## src/rtl/alu_pwr_ctrl.sv

```systemverilog
// ---------------------------------------------------------------------------
// alu_pwr_ctrl
//   Power-sequencing controller for the switchable ALU domain. Orders
//   isolation, supply switching and domain reset so the ALU wrapper never
//   sees an unisolated, unpowered ALU. Lives in the always-on domain.
//
// Ports
//   clk         in   1  clock
//   rst         in   1  asynchronous, active-high reset
//   pd_req      in   1  level request: power the ALU domain down
//   pu_req      in   1  level request: power the ALU domain up
//   alu_busy    in   1  ALU busy flag; power-down waits while high
//   alu_pwr_en  out  1  ALU supply switch enable
//   iso_en      out  1  ALU output isolation enable
//   alu_rst_n   out  1  ALU domain reset, active-low
//   ready       out  1  high only in ON
//   done        out  1  1-cycle pulse on entry to ON or OFF (not on reset)
//   busy_to     out  1  1-cycle pulse on forced power-down (timeout build)
//   state       out  3  current FSM state encoding, for debug
//
// Build option
//   ALU_PWR_TIMEOUT_EN : bound the busy-wait in ON to BUSY_TO_CYC cycles,
//                        then force power-down and pulse busy_to. When not
//                        defined the busy-wait is unbounded and busy_to is 0.
//
// State table
//   state    | enc | pwr/iso/rst_n | meaning
//   S_OFF    |  0  |   0/1/0       | domain off and isolated
//   S_PWR_UP |  1  |   1/1/0       | supply on, waiting for it to settle
//   S_RST_HLD|  2  |   1/1/0       | supply settled, domain reset still held
//   S_DE_ISO |  3  |   1/1/1       | reset released while still isolated
//   S_ON     |  4  |   1/0/1       | domain usable, ready=1
//   S_ISO    |  5  |   1/1/1       | isolated, waiting before supply drops
// ---------------------------------------------------------------------------
module alu_pwr_ctrl #(
  parameter int ISO_SETUP_CYC = 2,
  parameter int PWR_UP_CYC    = 8,
  parameter int RST_HOLD_CYC  = 2,
  parameter int BUSY_TO_CYC   = 64,
  parameter int CNT_W         = 8
) (
  input  logic       clk,
  input  logic       rst,
  input  logic       pd_req,
  input  logic       pu_req,
  input  logic       alu_busy,
  output logic       alu_pwr_en,
  output logic       iso_en,
  output logic       alu_rst_n,
  output logic       ready,
  output logic       done,
  output logic       busy_to,
  output logic [2:0] state
);

  typedef enum logic [2:0] {
    S_OFF     = 3'd0,
    S_PWR_UP  = 3'd1,
    S_RST_HLD = 3'd2,
    S_DE_ISO  = 3'd3,
    S_ON      = 3'd4,
    S_ISO     = 3'd5
  } pwr_state_e;

  localparam logic [CNT_W-1:0] PWR_UP_LD   = CNT_W'(PWR_UP_CYC - 1);
  localparam logic [CNT_W-1:0] RST_HOLD_LD = CNT_W'(RST_HOLD_CYC - 1);
  localparam logic [CNT_W-1:0] ISO_LD      = CNT_W'(ISO_SETUP_CYC - 1);
  localparam logic [CNT_W-1:0] CNT_ONE     = CNT_W'(1);

  // Largest value any down-counter is ever loaded with.
  localparam int MAX_A  = (PWR_UP_CYC > RST_HOLD_CYC) ? PWR_UP_CYC : RST_HOLD_CYC;
  localparam int MAX_B  = (ISO_SETUP_CYC > BUSY_TO_CYC) ? ISO_SETUP_CYC : BUSY_TO_CYC;
  localparam int MAX_LD = ((MAX_A > MAX_B) ? MAX_A : MAX_B) - 1;

  if (ISO_SETUP_CYC < 1 || PWR_UP_CYC < 1 || RST_HOLD_CYC < 1 ||
      BUSY_TO_CYC < 1 || CNT_W < 1 || CNT_W > 31 || MAX_LD >= (1 << CNT_W)) begin : g_param_chk
    $error("alu_pwr_ctrl: parameter out of range");
  end

  pwr_state_e       cur_st;
  pwr_state_e       nxt_st;
  logic [CNT_W-1:0] timer;
  logic [CNT_W-1:0] nxt_timer;
  logic             timer_tc;
  logic             to_fire;

  assign timer_tc = (timer == '0);

  // -------------------------------------------------------------------------
  // Busy-wait timeout: down-counter reloaded whenever the ON/pd_req/alu_busy
  // wait condition is broken, so only consecutive cycles count.
  // -------------------------------------------------------------------------
`ifdef ALU_PWR_TIMEOUT_EN
  localparam logic [CNT_W-1:0] BUSY_LD = CNT_W'(BUSY_TO_CYC - 1);

  logic [CNT_W-1:0] busy_cnt;
  logic             busy_wait;

  assign busy_wait = (cur_st == S_ON) && pd_req && alu_busy;
  assign to_fire   = busy_wait && (busy_cnt == '0);

  always_ff @(posedge clk or posedge rst) begin
    if (rst) begin
      busy_cnt <= BUSY_LD;
      busy_to  <= 1'b0;
    end else begin
      busy_cnt <= (busy_wait && !to_fire) ? (busy_cnt - CNT_ONE) : BUSY_LD;
      busy_to  <= to_fire;
    end
  end
`else
  assign to_fire = 1'b0;
  assign busy_to = 1'b0;
`endif

  // -------------------------------------------------------------------------
  // Next state / timer
  // -------------------------------------------------------------------------
  always_comb begin
    nxt_st    = cur_st;
    nxt_timer = timer;
    case (cur_st)
      S_OFF: begin
        // pu_req wins when both requests are high; pd_req means nothing here.
        if (pu_req) begin
          nxt_st    = S_PWR_UP;
          nxt_timer = PWR_UP_LD;
        end
      end
      S_PWR_UP: begin
        if (timer_tc) begin
          nxt_st    = S_RST_HLD;
          nxt_timer = RST_HOLD_LD;
        end else begin
          nxt_timer = timer - CNT_ONE;
        end
      end
      S_RST_HLD: begin
        if (timer_tc) nxt_st = S_DE_ISO;
        else          nxt_timer = timer - CNT_ONE;
      end
      S_DE_ISO: begin
        nxt_st = S_ON;
      end
      S_ON: begin
        // pd_req wins when both requests are high; a busy ALU holds us here
        // unless the timeout build has given up waiting.
        if (pd_req && (!alu_busy || to_fire)) begin
          nxt_st    = S_ISO;
          nxt_timer = ISO_LD;
        end
      end
      S_ISO: begin
        if (timer_tc) nxt_st = S_OFF;
        else          nxt_timer = timer - CNT_ONE;
      end
      default: begin
        nxt_st    = S_OFF;
        nxt_timer = '0;
      end
    endcase
  end

  // -------------------------------------------------------------------------
  // State register with outputs decoded from the next state, so every output
  // is a flop that always matches the state register it sits beside.
  // -------------------------------------------------------------------------
  always_ff @(posedge clk or posedge rst) begin
    if (rst) begin
      cur_st     <= S_OFF;
      timer      <= '0;
      alu_pwr_en <= 1'b0;
      iso_en     <= 1'b1;
      alu_rst_n  <= 1'b0;
      ready      <= 1'b0;
      done       <= 1'b0;
    end else begin
      cur_st     <= nxt_st;
      timer      <= nxt_timer;
      alu_pwr_en <= (nxt_st != S_OFF);
      iso_en     <= (nxt_st != S_ON);
      alu_rst_n  <= (nxt_st == S_DE_ISO) || (nxt_st == S_ON) || (nxt_st == S_ISO);
      ready      <= (nxt_st == S_ON);
      done       <= (nxt_st != cur_st) && ((nxt_st == S_ON) || (nxt_st == S_OFF));
    end
  end

  assign state = cur_st;

endmodule

```

## config.mk

```make
export PLATFORM = ihp-sg13g2
export DESIGN_NAME = alu_pwr_ctrl
export DESIGN_NICKNAME = d
export VERILOG_FILES = /design/src/rtl/alu_pwr_ctrl.sv
export SDC_FILE = /design/constraint.sdc
export NUM_CORES = 1
export LEC_CHECK = 0
export BUFFER_PORTS_ARGS = -buffer_cell sg13g2_buf_4
export CORE_MARGIN = 30
export CORE_UTILIZATION = 30
export CTS_CLUSTER_SIZE = 6
export DETAILED_ROUTE_END_ITERATION = 8
export SYNTH_ARGS = -nofsm -noshare
export SYNTH_HDL_FRONTEND = slang
export SYNTH_SLANG_ARGS = --single-unit
```

## constraint.sdc

```tcl
create_clock -name clk -period 3.65 [get_ports clk]
set_clock_uncertainty 0.1 [all_clocks]
set_input_delay 0.73 -clock clk [delete_from_list [all_inputs] [get_ports clk]]
set_output_delay 0.73 -clock clk [all_outputs]
set_load 0.01 [all_outputs]
```

# Word-level counts from Yosys, hierarchy flattened
# Cells that the tools add are included.
[op_classes]
addsub = 1
eq_ne = 13
muxes = 11
n_bitwise = 1
n_reduce_logical = 12
[op_table]
columns = ["cell", "count"]
rows = [
  ["one-hot mux 8 bit (5 select lines)", 1],
  ["two-way mux 8 bit", 4],
  ["one-hot mux 3 bit (6 select lines)", 1],
  ["two-way mux 3 bit", 5],
  ["== test 3 bit (second input constant)", 4],
  ["== test 3 x 2 -> 1 bit (second input constant)", 3],
  ["logical NOT 8 bit", 1],
  ["subtractor 8 x 1 -> 8 bit (second input constant)", 1],
  ["logical NOT 3 bit", 2],
  ["!= test 2 bit (second input constant)", 3],
  ["AND reduction 4 bit", 1],
  ["== test 3 x 1 -> 1 bit (second input constant)", 1],
  ["logical OR 1 bit", 3],
  ["!= test 3 bit", 1],
  ["!= test 3 bit (second input constant)", 1],
  ["nonzero test 3 bit", 1],
  ["logical AND 1 bit", 2],
  ["OR reduction 2 bit", 1],
  ["logical NOT 1 bit", 1],
  ["inverter 1 bit", 1],
]
[word_totals]
ff_bits = 16
output_inout_bits = 9

# Longest topological paths before layout
# Gate-level depths: netlist of run 1.
[depth]
word_depth = 7
ltp_mapped = 7

# Worst setup path before layout of run 1
# No wires, ideal clock.
[synth_path]
kind = "input to register"
start = "in alu_busy"
end = "reg timer[1]"
setup_time_ns = 0.119
arrival_time_ns = 1.328
required_ns = 3.431
path_slack_ns = 2.103
path_stages = 6
path_buffers = 1
cell_sequence = "nand3b_1 > and3_1 > a21o_1 > buf_8 > a21o_1 > a21o_1"
[synth_between]
elab_chain_len = 4
[synth_rtl]
columns = ["element", "line", "source"]
rows = [
  ["start, declared", "46", "input logic alu_busy,"],
  ["logical NOT 1 bit", "148", "if (pd_req && (!alu_busy || to_fire)) begin"],
  ["logical AND 1 bit", "148", ""],
  ["!= test 2 bit (no source line)", "-", ""],
  ["AND reduction 4 bit (no source line)", "-", ""],
  ["end signal, assigned", "179", "timer <= nxt_timer;"],
  ["end, declared", "82", "logic [CNT_W-1:0] timer;"],
]
# Every way passes these cells.
# A chain may end at the register's enable or synchronous reset.

# Final worst setup path of run 1
[layout_path]
start = "in alu_busy"
end = "reg timer[2]"
# The elaborated chain is that of the path after synthesis.

==> results.ini, run 1 <==
[global_routing]
track_usage=0.0232
grt_pass1_wl_mm=4.43
gr-total-overflow=0
grt_start_max_net_pins=9
antenna_found_initial=0
grt_pass1_vias=780

[layout]
drive_above_1_share=0.165
fin_nets=128
instances_no_fill=121
n_fill_cell=354
area_growth_pct=14.1
antenna_cells=0

[clocking]
clock_sinks=16
path_clk_slew_ns=0.04
cts-buffers-inserted=5
clock_latency_ns=0.19
cts_root_buf=buf_4
postCtsSetupRepairBufs=0
post_cts_resized=0
cts_tree=built
clk_path_buf_depth=2
hold_buffers=0
cts_htree_levels=2

[timing]
min_period_ns=1.47
slew_viol_final=0
rsz0062_at_grt=false
hold_viol=0
drv_fanout=0
setup-tns-final_ns=0
post-route-period-util=0.402
worstMarginPinSlew_ns=0.348
fmaxAchievable_mhz=682
slew_headroom=0.861
setup_violations=0

[logic_synthesis]
syn_inst=102
avgSynthCellArea_um2=15.8
syn_area_mm2=0.00161
synth.top_cell.area_share=0.488
yosys_most_used_dff=dfrbpq_1
netlist_top_cells_area=dfrbpq_1 (49%), o21ai_1 (7.9%), a21oi_1 (5.1%)
syn_nets=107
yosys.area.top_type=dfrbpq_1
synth_seq_cells=16
ys_types=26
ys_warn_count=1
seq_area_frac_synth=0.488

[drt]
top_layer=Metal4
dr_wl_metal4_um=55
wl_metal2_mm=1.34
ant_nets=0
drc=0
via_per_inst=6.08
drt-pass1-iter-count=4
wirelength_mm=2.78
metal3_length_mm=1.38
vias=736
drt_iter0_drc=58
wire_per_inst_um=23.0

[pwr]
peakVddDrop_v=0.00166
powerDensity_mw_per_mm2=403
power.leakage_uw=0.218

[placed_design]
dpl.hpwl_mm=2.17
portBuffers=12
globalplace.congestion=0.519
place_inst=116

[floorplan]
die-height_um=133
core-area_mm2=0.00524
ios=14
start_util=0.307
chipWidth_um=133
taps=0
fp-row-count=19
dieArea_mm2=0.0177

[hold_path]
worstHoldPathType=flop to flop

[status]
status=finished, final reports clean

[job]
maxCapViolations=0

[worst_setup_path]
start_kind=input pin
cp-end-kind=flop
worstSetupPathType=input pin to flop
path_max_fanout=8
worstPathRequired_ns=3.62
cp.arrival_ns=1.44

## state kept, by name (all words and copies together), names as in the netlist
name	flops
timer	8
state	3
alu_pwr_en	1
alu_rst_n	1
done	1
iso_en	1
ready	1
## per-stage QoR
stage | cell area (µm²) | power [µW] | worst slack [ns] | hold slack, ns | util
final | 1830 | 739 | 2.18 | 0.190 | 0.350
after global routing | 1830 | 791 | 2.12 | 0.210 | 0.350
after CTS | 1830 | 744 | 2.19 | 0.192 | 0.350
after detailed placement | 1760 | 650 | 2.00 | 0.180 | 0.336
after global placement | 1760 | 645 | 1.99 | 0.180 | 0.336
after floorplan | 1610 | 576 | 2.10 | 0.166 | -
## final timing paths
kind | start | slack, ns | endpoint | cells after the start
max in group asynchronous | rst | 2.51 | timer[0] | 3
worst min-delay path | timer[7] | 0.19 | timer[7] | 1
worst min register to register | timer[7] | 0.19 | timer[7] | 1
min in group asynchronous | rst | 0.66 | done | 2
worst max register to register | state[1] | 2.23 | timer[2] | 7
worst max-delay path | alu_busy | 2.18 | timer[2] | 6
## worst max-delay path: stages
cell	delay [ns]
buf_4	0.06
nand3b_1	0.11
and3_1	0.11
a21o_1	0.18
a21o_1	0.13
a21o_1	0.11
## cell type report
class / instances / area (µm²) / share of cell area
sequential: 16 / 784 / 0.427
multi-input combinational: 75 / 719 / 0.392
timing repair buffer: 19 / 225 / 0.123
clock buffer: 5 / 72.6 / 0.0396
inverter: 5 / 27.2 / 0.0148
tie: 1 / 7.26 / 0.00396
## power by group
| part | internal [µW] | switching, µW | total, µW |
|---|---|---|---|
| clock network | 50.1 | 40.5 | 90.8 |
| logic | 132 | 162 | 294 |
| registers | 327 | 26.8 | 354 |
| total | 509 | 230 | 739 |
## layer usage
| layer | vias up | track usage |
|---|---|---|
| Metal1 | 403 | - |
| Metal2 | 322 | 0.0529 |
| Metal3 | 11 | 0.0409 |
| Metal4 | 0 | 0 |
| Metal5 | - | 0 |
## synth_stat cells, types with 3 or more instances
master / number
nor2_1: 11
dfrbpq_1: 16
a21oi_1: 9
nand2b_1: 3
nand2_1: 7
nand3b_1: 3
inv_1: 5
nor2b_1: 5
a21o_1: 6
a22oi_1: 3
o21ai_1: 14
nand3_1: 3
## kinds of logic (layout without fill, tap and decap cells)
kind of cell    count (synthesis)  after routing  share of synthesized area
simple gates                   42             42                      0.238
mux                             1              1                     0.0113
compound gates                 32             32                      0.197
buf+inv                        10             29                     0.0610
flops                          16             16                      0.488
other cells                     1              1                    0.00451
## cells in the final DEF, fill, tap and decap left out
| cell type | count |
|---|---|
| or4_2 | 1 |
| nor2_1 | 11 |
| nand3b_1 | 3 |
| a21oi_1 | 9 |
| nand2b_1 | 3 |
| dfrbpq_1 | 16 |
| or4_1 | 1 |
| mux2_1 | 1 |
| nand2_1 | 7 |
| nand2_2 | 1 |
| or2_1 | 1 |
| a21o_1 | 6 |
| or2_2 | 1 |
| nor2b_1 | 5 |
| o21ai_1 | 14 |
| and2_1 | 1 |
| buf_4 | 17 |
| a22oi_1 | 3 |
| tielo | 1 |
| and3_1 | 1 |
| nand3_1 | 3 |
| buf_1 | 7 |
| nor4_1 | 2 |
| inv_1 | 5 |
| nor3_1 | 1 |
No activity file was read; power rests on OpenSTA's default activity.
==> run 2, diff against run 1 <==
Clock period 3.65 ns to 1.3 ns, I/O delays scaled along.
==> run 2 against run 1 <==
Effect of this change:
- via count rose by 11%
- combinational power rose to 3.1 times the previous value
- routed wire length up 8.8%
- flip-flop and latch count is the same
- global-route usage increased by 0.15 points
- die area is the same
- critical path type is now flop to flop
- largest power group unchanged
- total power rose to 2.9 times the previous value
- hold slack improved by 0.0094 ns
- setup slack lost 2.1 ns
==> results.ini, run 2 (synthesis gave the netlist of run 1 again) <==
[placed_design]
portBuffers=12  ; unchanged
globalplace.congestion=0.528  ; +1.8%
dpl.hpwl_mm=2.41  ; +11%
place_ws_ns=0.0216  ; -1.98 ns

[clocking]
cts-buffers-inserted=5  ; unchanged
clock_latency_ns=0.19  ; about the same
cts_tree=built
cts_htree_levels=2  ; unchanged
clk_path_buf_depth=2  ; unchanged
hold_buffers=0  ; unchanged
cts_root_buf=buf_4
path_clk_slew_ns=0.04  ; about the same
clock_sinks=16  ; unchanged

[worst_setup_path]
regToRegStartpoint=timer[4]
worstSetupPathType=flop to flop
crit_start=timer[4]
ff2ff_path_depth=5  ; -2
path_max_fanout=6  ; -2
rr_endpoint=timer[1]
cpMaxStageDelayCell=or4_2
max_stage_delay_ns=0.27  ; +0.09 ns
start_kind=flop
path_cells=or4_2 -> o21ai_1 -> nand2_2 -> a21o_1 -> a21o_1
r2r_slack_ns=0.07  ; -2.16 ns
worstPathRequired_ns=1.28  ; -2.34 ns
endpoint=timer[1]
cp-end-kind=flop
cp.arrival_ns=1.21  ; -0.23 ns
cpMostUsedCell=a21o_1

[global_routing]
track_usage=0.0247  ; +0.00153
grt_start_max_net_pins=9  ; unchanged
gr-total-overflow=0  ; unchanged
grt_pass1_vias=814  ; +4.4%
antenna_found_initial=0  ; unchanged
grt_pass1_wl_mm=4.77  ; +7.8%

[hold_path]
worstHoldPathType=input pin to async pin

[layout]
multi_input_area_um2=724  ; +0.76%
largest_register_ffs=8  ; unchanged
mostFrequentLayoutCell=buf_4
fin_nets=137  ; +7.0%
seq_area_um2=784  ; unchanged
drive_above_1_share=0.177  ; +0.0116
antenna_cells=0  ; unchanged
regMostFlops=timer
final_cell_mix=buf_4 (17), dfrbpq_1 (16), buf_1 (15), o21ai_1 (14), nor2_1 (11)
n_fill_cell=340  ; -4.0%
area_growth_pct=18.6

[timing]
drv_fanout=0  ; unchanged
setup_violations=0  ; unchanged
hold_viol=0  ; unchanged
rsz0062_at_grt=false
fin_ws_ns=0.0692  ; -2.11 ns
worstMarginPinSlew_ns=0.287  ; -0.0607 ns
slew_viol_final=0  ; unchanged
fmaxAchievable_mhz=812
setup-tns-final_ns=0  ; unchanged
slew_headroom=0.886  ; +0.0242
min_period_ns=1.23
post-route-period-util=0.947

[drt]
drt-pass1-iter-count=4  ; unchanged
wirelength_mm=3.03  ; +8.8%
wire_per_inst_um=23.3  ; +1.3%
ant_nets=0  ; unchanged
vias=816  ; +11%
drc=0  ; unchanged
drt_iter0_drc=130  ; +120%
via_per_inst=6.28  ; +3.2%

[floorplan]
taps=0  ; unchanged
dieArea_mm2=0.0177  ; unchanged
chipWidth_um=133  ; unchanged
die-height_um=133  ; unchanged
start_util=0.307  ; unchanged
ios=14  ; unchanged
fp-row-count=19  ; unchanged
core-area_mm2=0.00524  ; unchanged

[pwr]
powerDensity_mw_per_mm2=1140  ; +180%
power.leakage_uw=0.218  ; -0.15%
finalPower_uw=2170  ; +190%
peakVddDrop_v=0.00971  ; +490%

[job]
maxCapViolations=0  ; unchanged

[status]
status=finished, final reports clean

run 2: stage by stage:
stage               std cells  cell area (µm²)  hold WS (ns)   util
finish                    130             1910         0.199  0.364
global route              130             1910         0.195  0.364
CTS                       126             1870         0.198  0.357
detailed placement        121             1800         0.194  0.343
global placement          121             1800         0.185  0.343
floorplan                 102             1610         0.166      -
run 2: worst min-delay path by stage:
stage / to / slack (ns) / cells past startpoint
6_report: done / 0.20 / 2
5_1_grt: done / 0.20 / 2
4_1_cts: done / 0.20 / 2
3_5_place_dp: timer[7] / 0.19 / 1
3_3_place_gp: timer[7] / 0.18 / 1
2_1_floorplan: timer[7] / 0.17 / 1
run 2: metal layers:
metal | track usage | up-vias | wire length, µm
Metal1 | - | 420 | -
Metal2 | 0.0550 | 376 | 1420
Metal3 | 0.0447 | 20 | 1500
Metal4 | 0 | 0 | 104
Metal5 | 0 | - | 0
run 2: timing repair:
action / 4_1_cts / 5_1_grt
gates resized for setup: 0 / 2
setup buffers: 0 / 4
endpoints found under the setup margin: 0 / 4
run 2: layout make-up:
cell class | instances | share of cell area
clock buffer | 5 | 0.0381
inverter | 5 | 0.0143
multi-input combinational | 75 | 0.380
sequential | 16 | 0.411
tie | 1 | 0.00381
timing repair buffer | 28 | 0.153
run 2: critical path: cells and delay by family (launching register included):
| kind | cells | cell delay [ns] |
|---|---|---|
| AOI/OAI and AO/OA | 3 | 0.41 |
| and+or+nand+nor | 2 | 0.40 |
| DFF | 1 | 0.22 |
run 2: report_power, final:
part           switching, µW  internal (µW)
Combinational            477            431
Sequential              88.8            918
Clock                    111            141
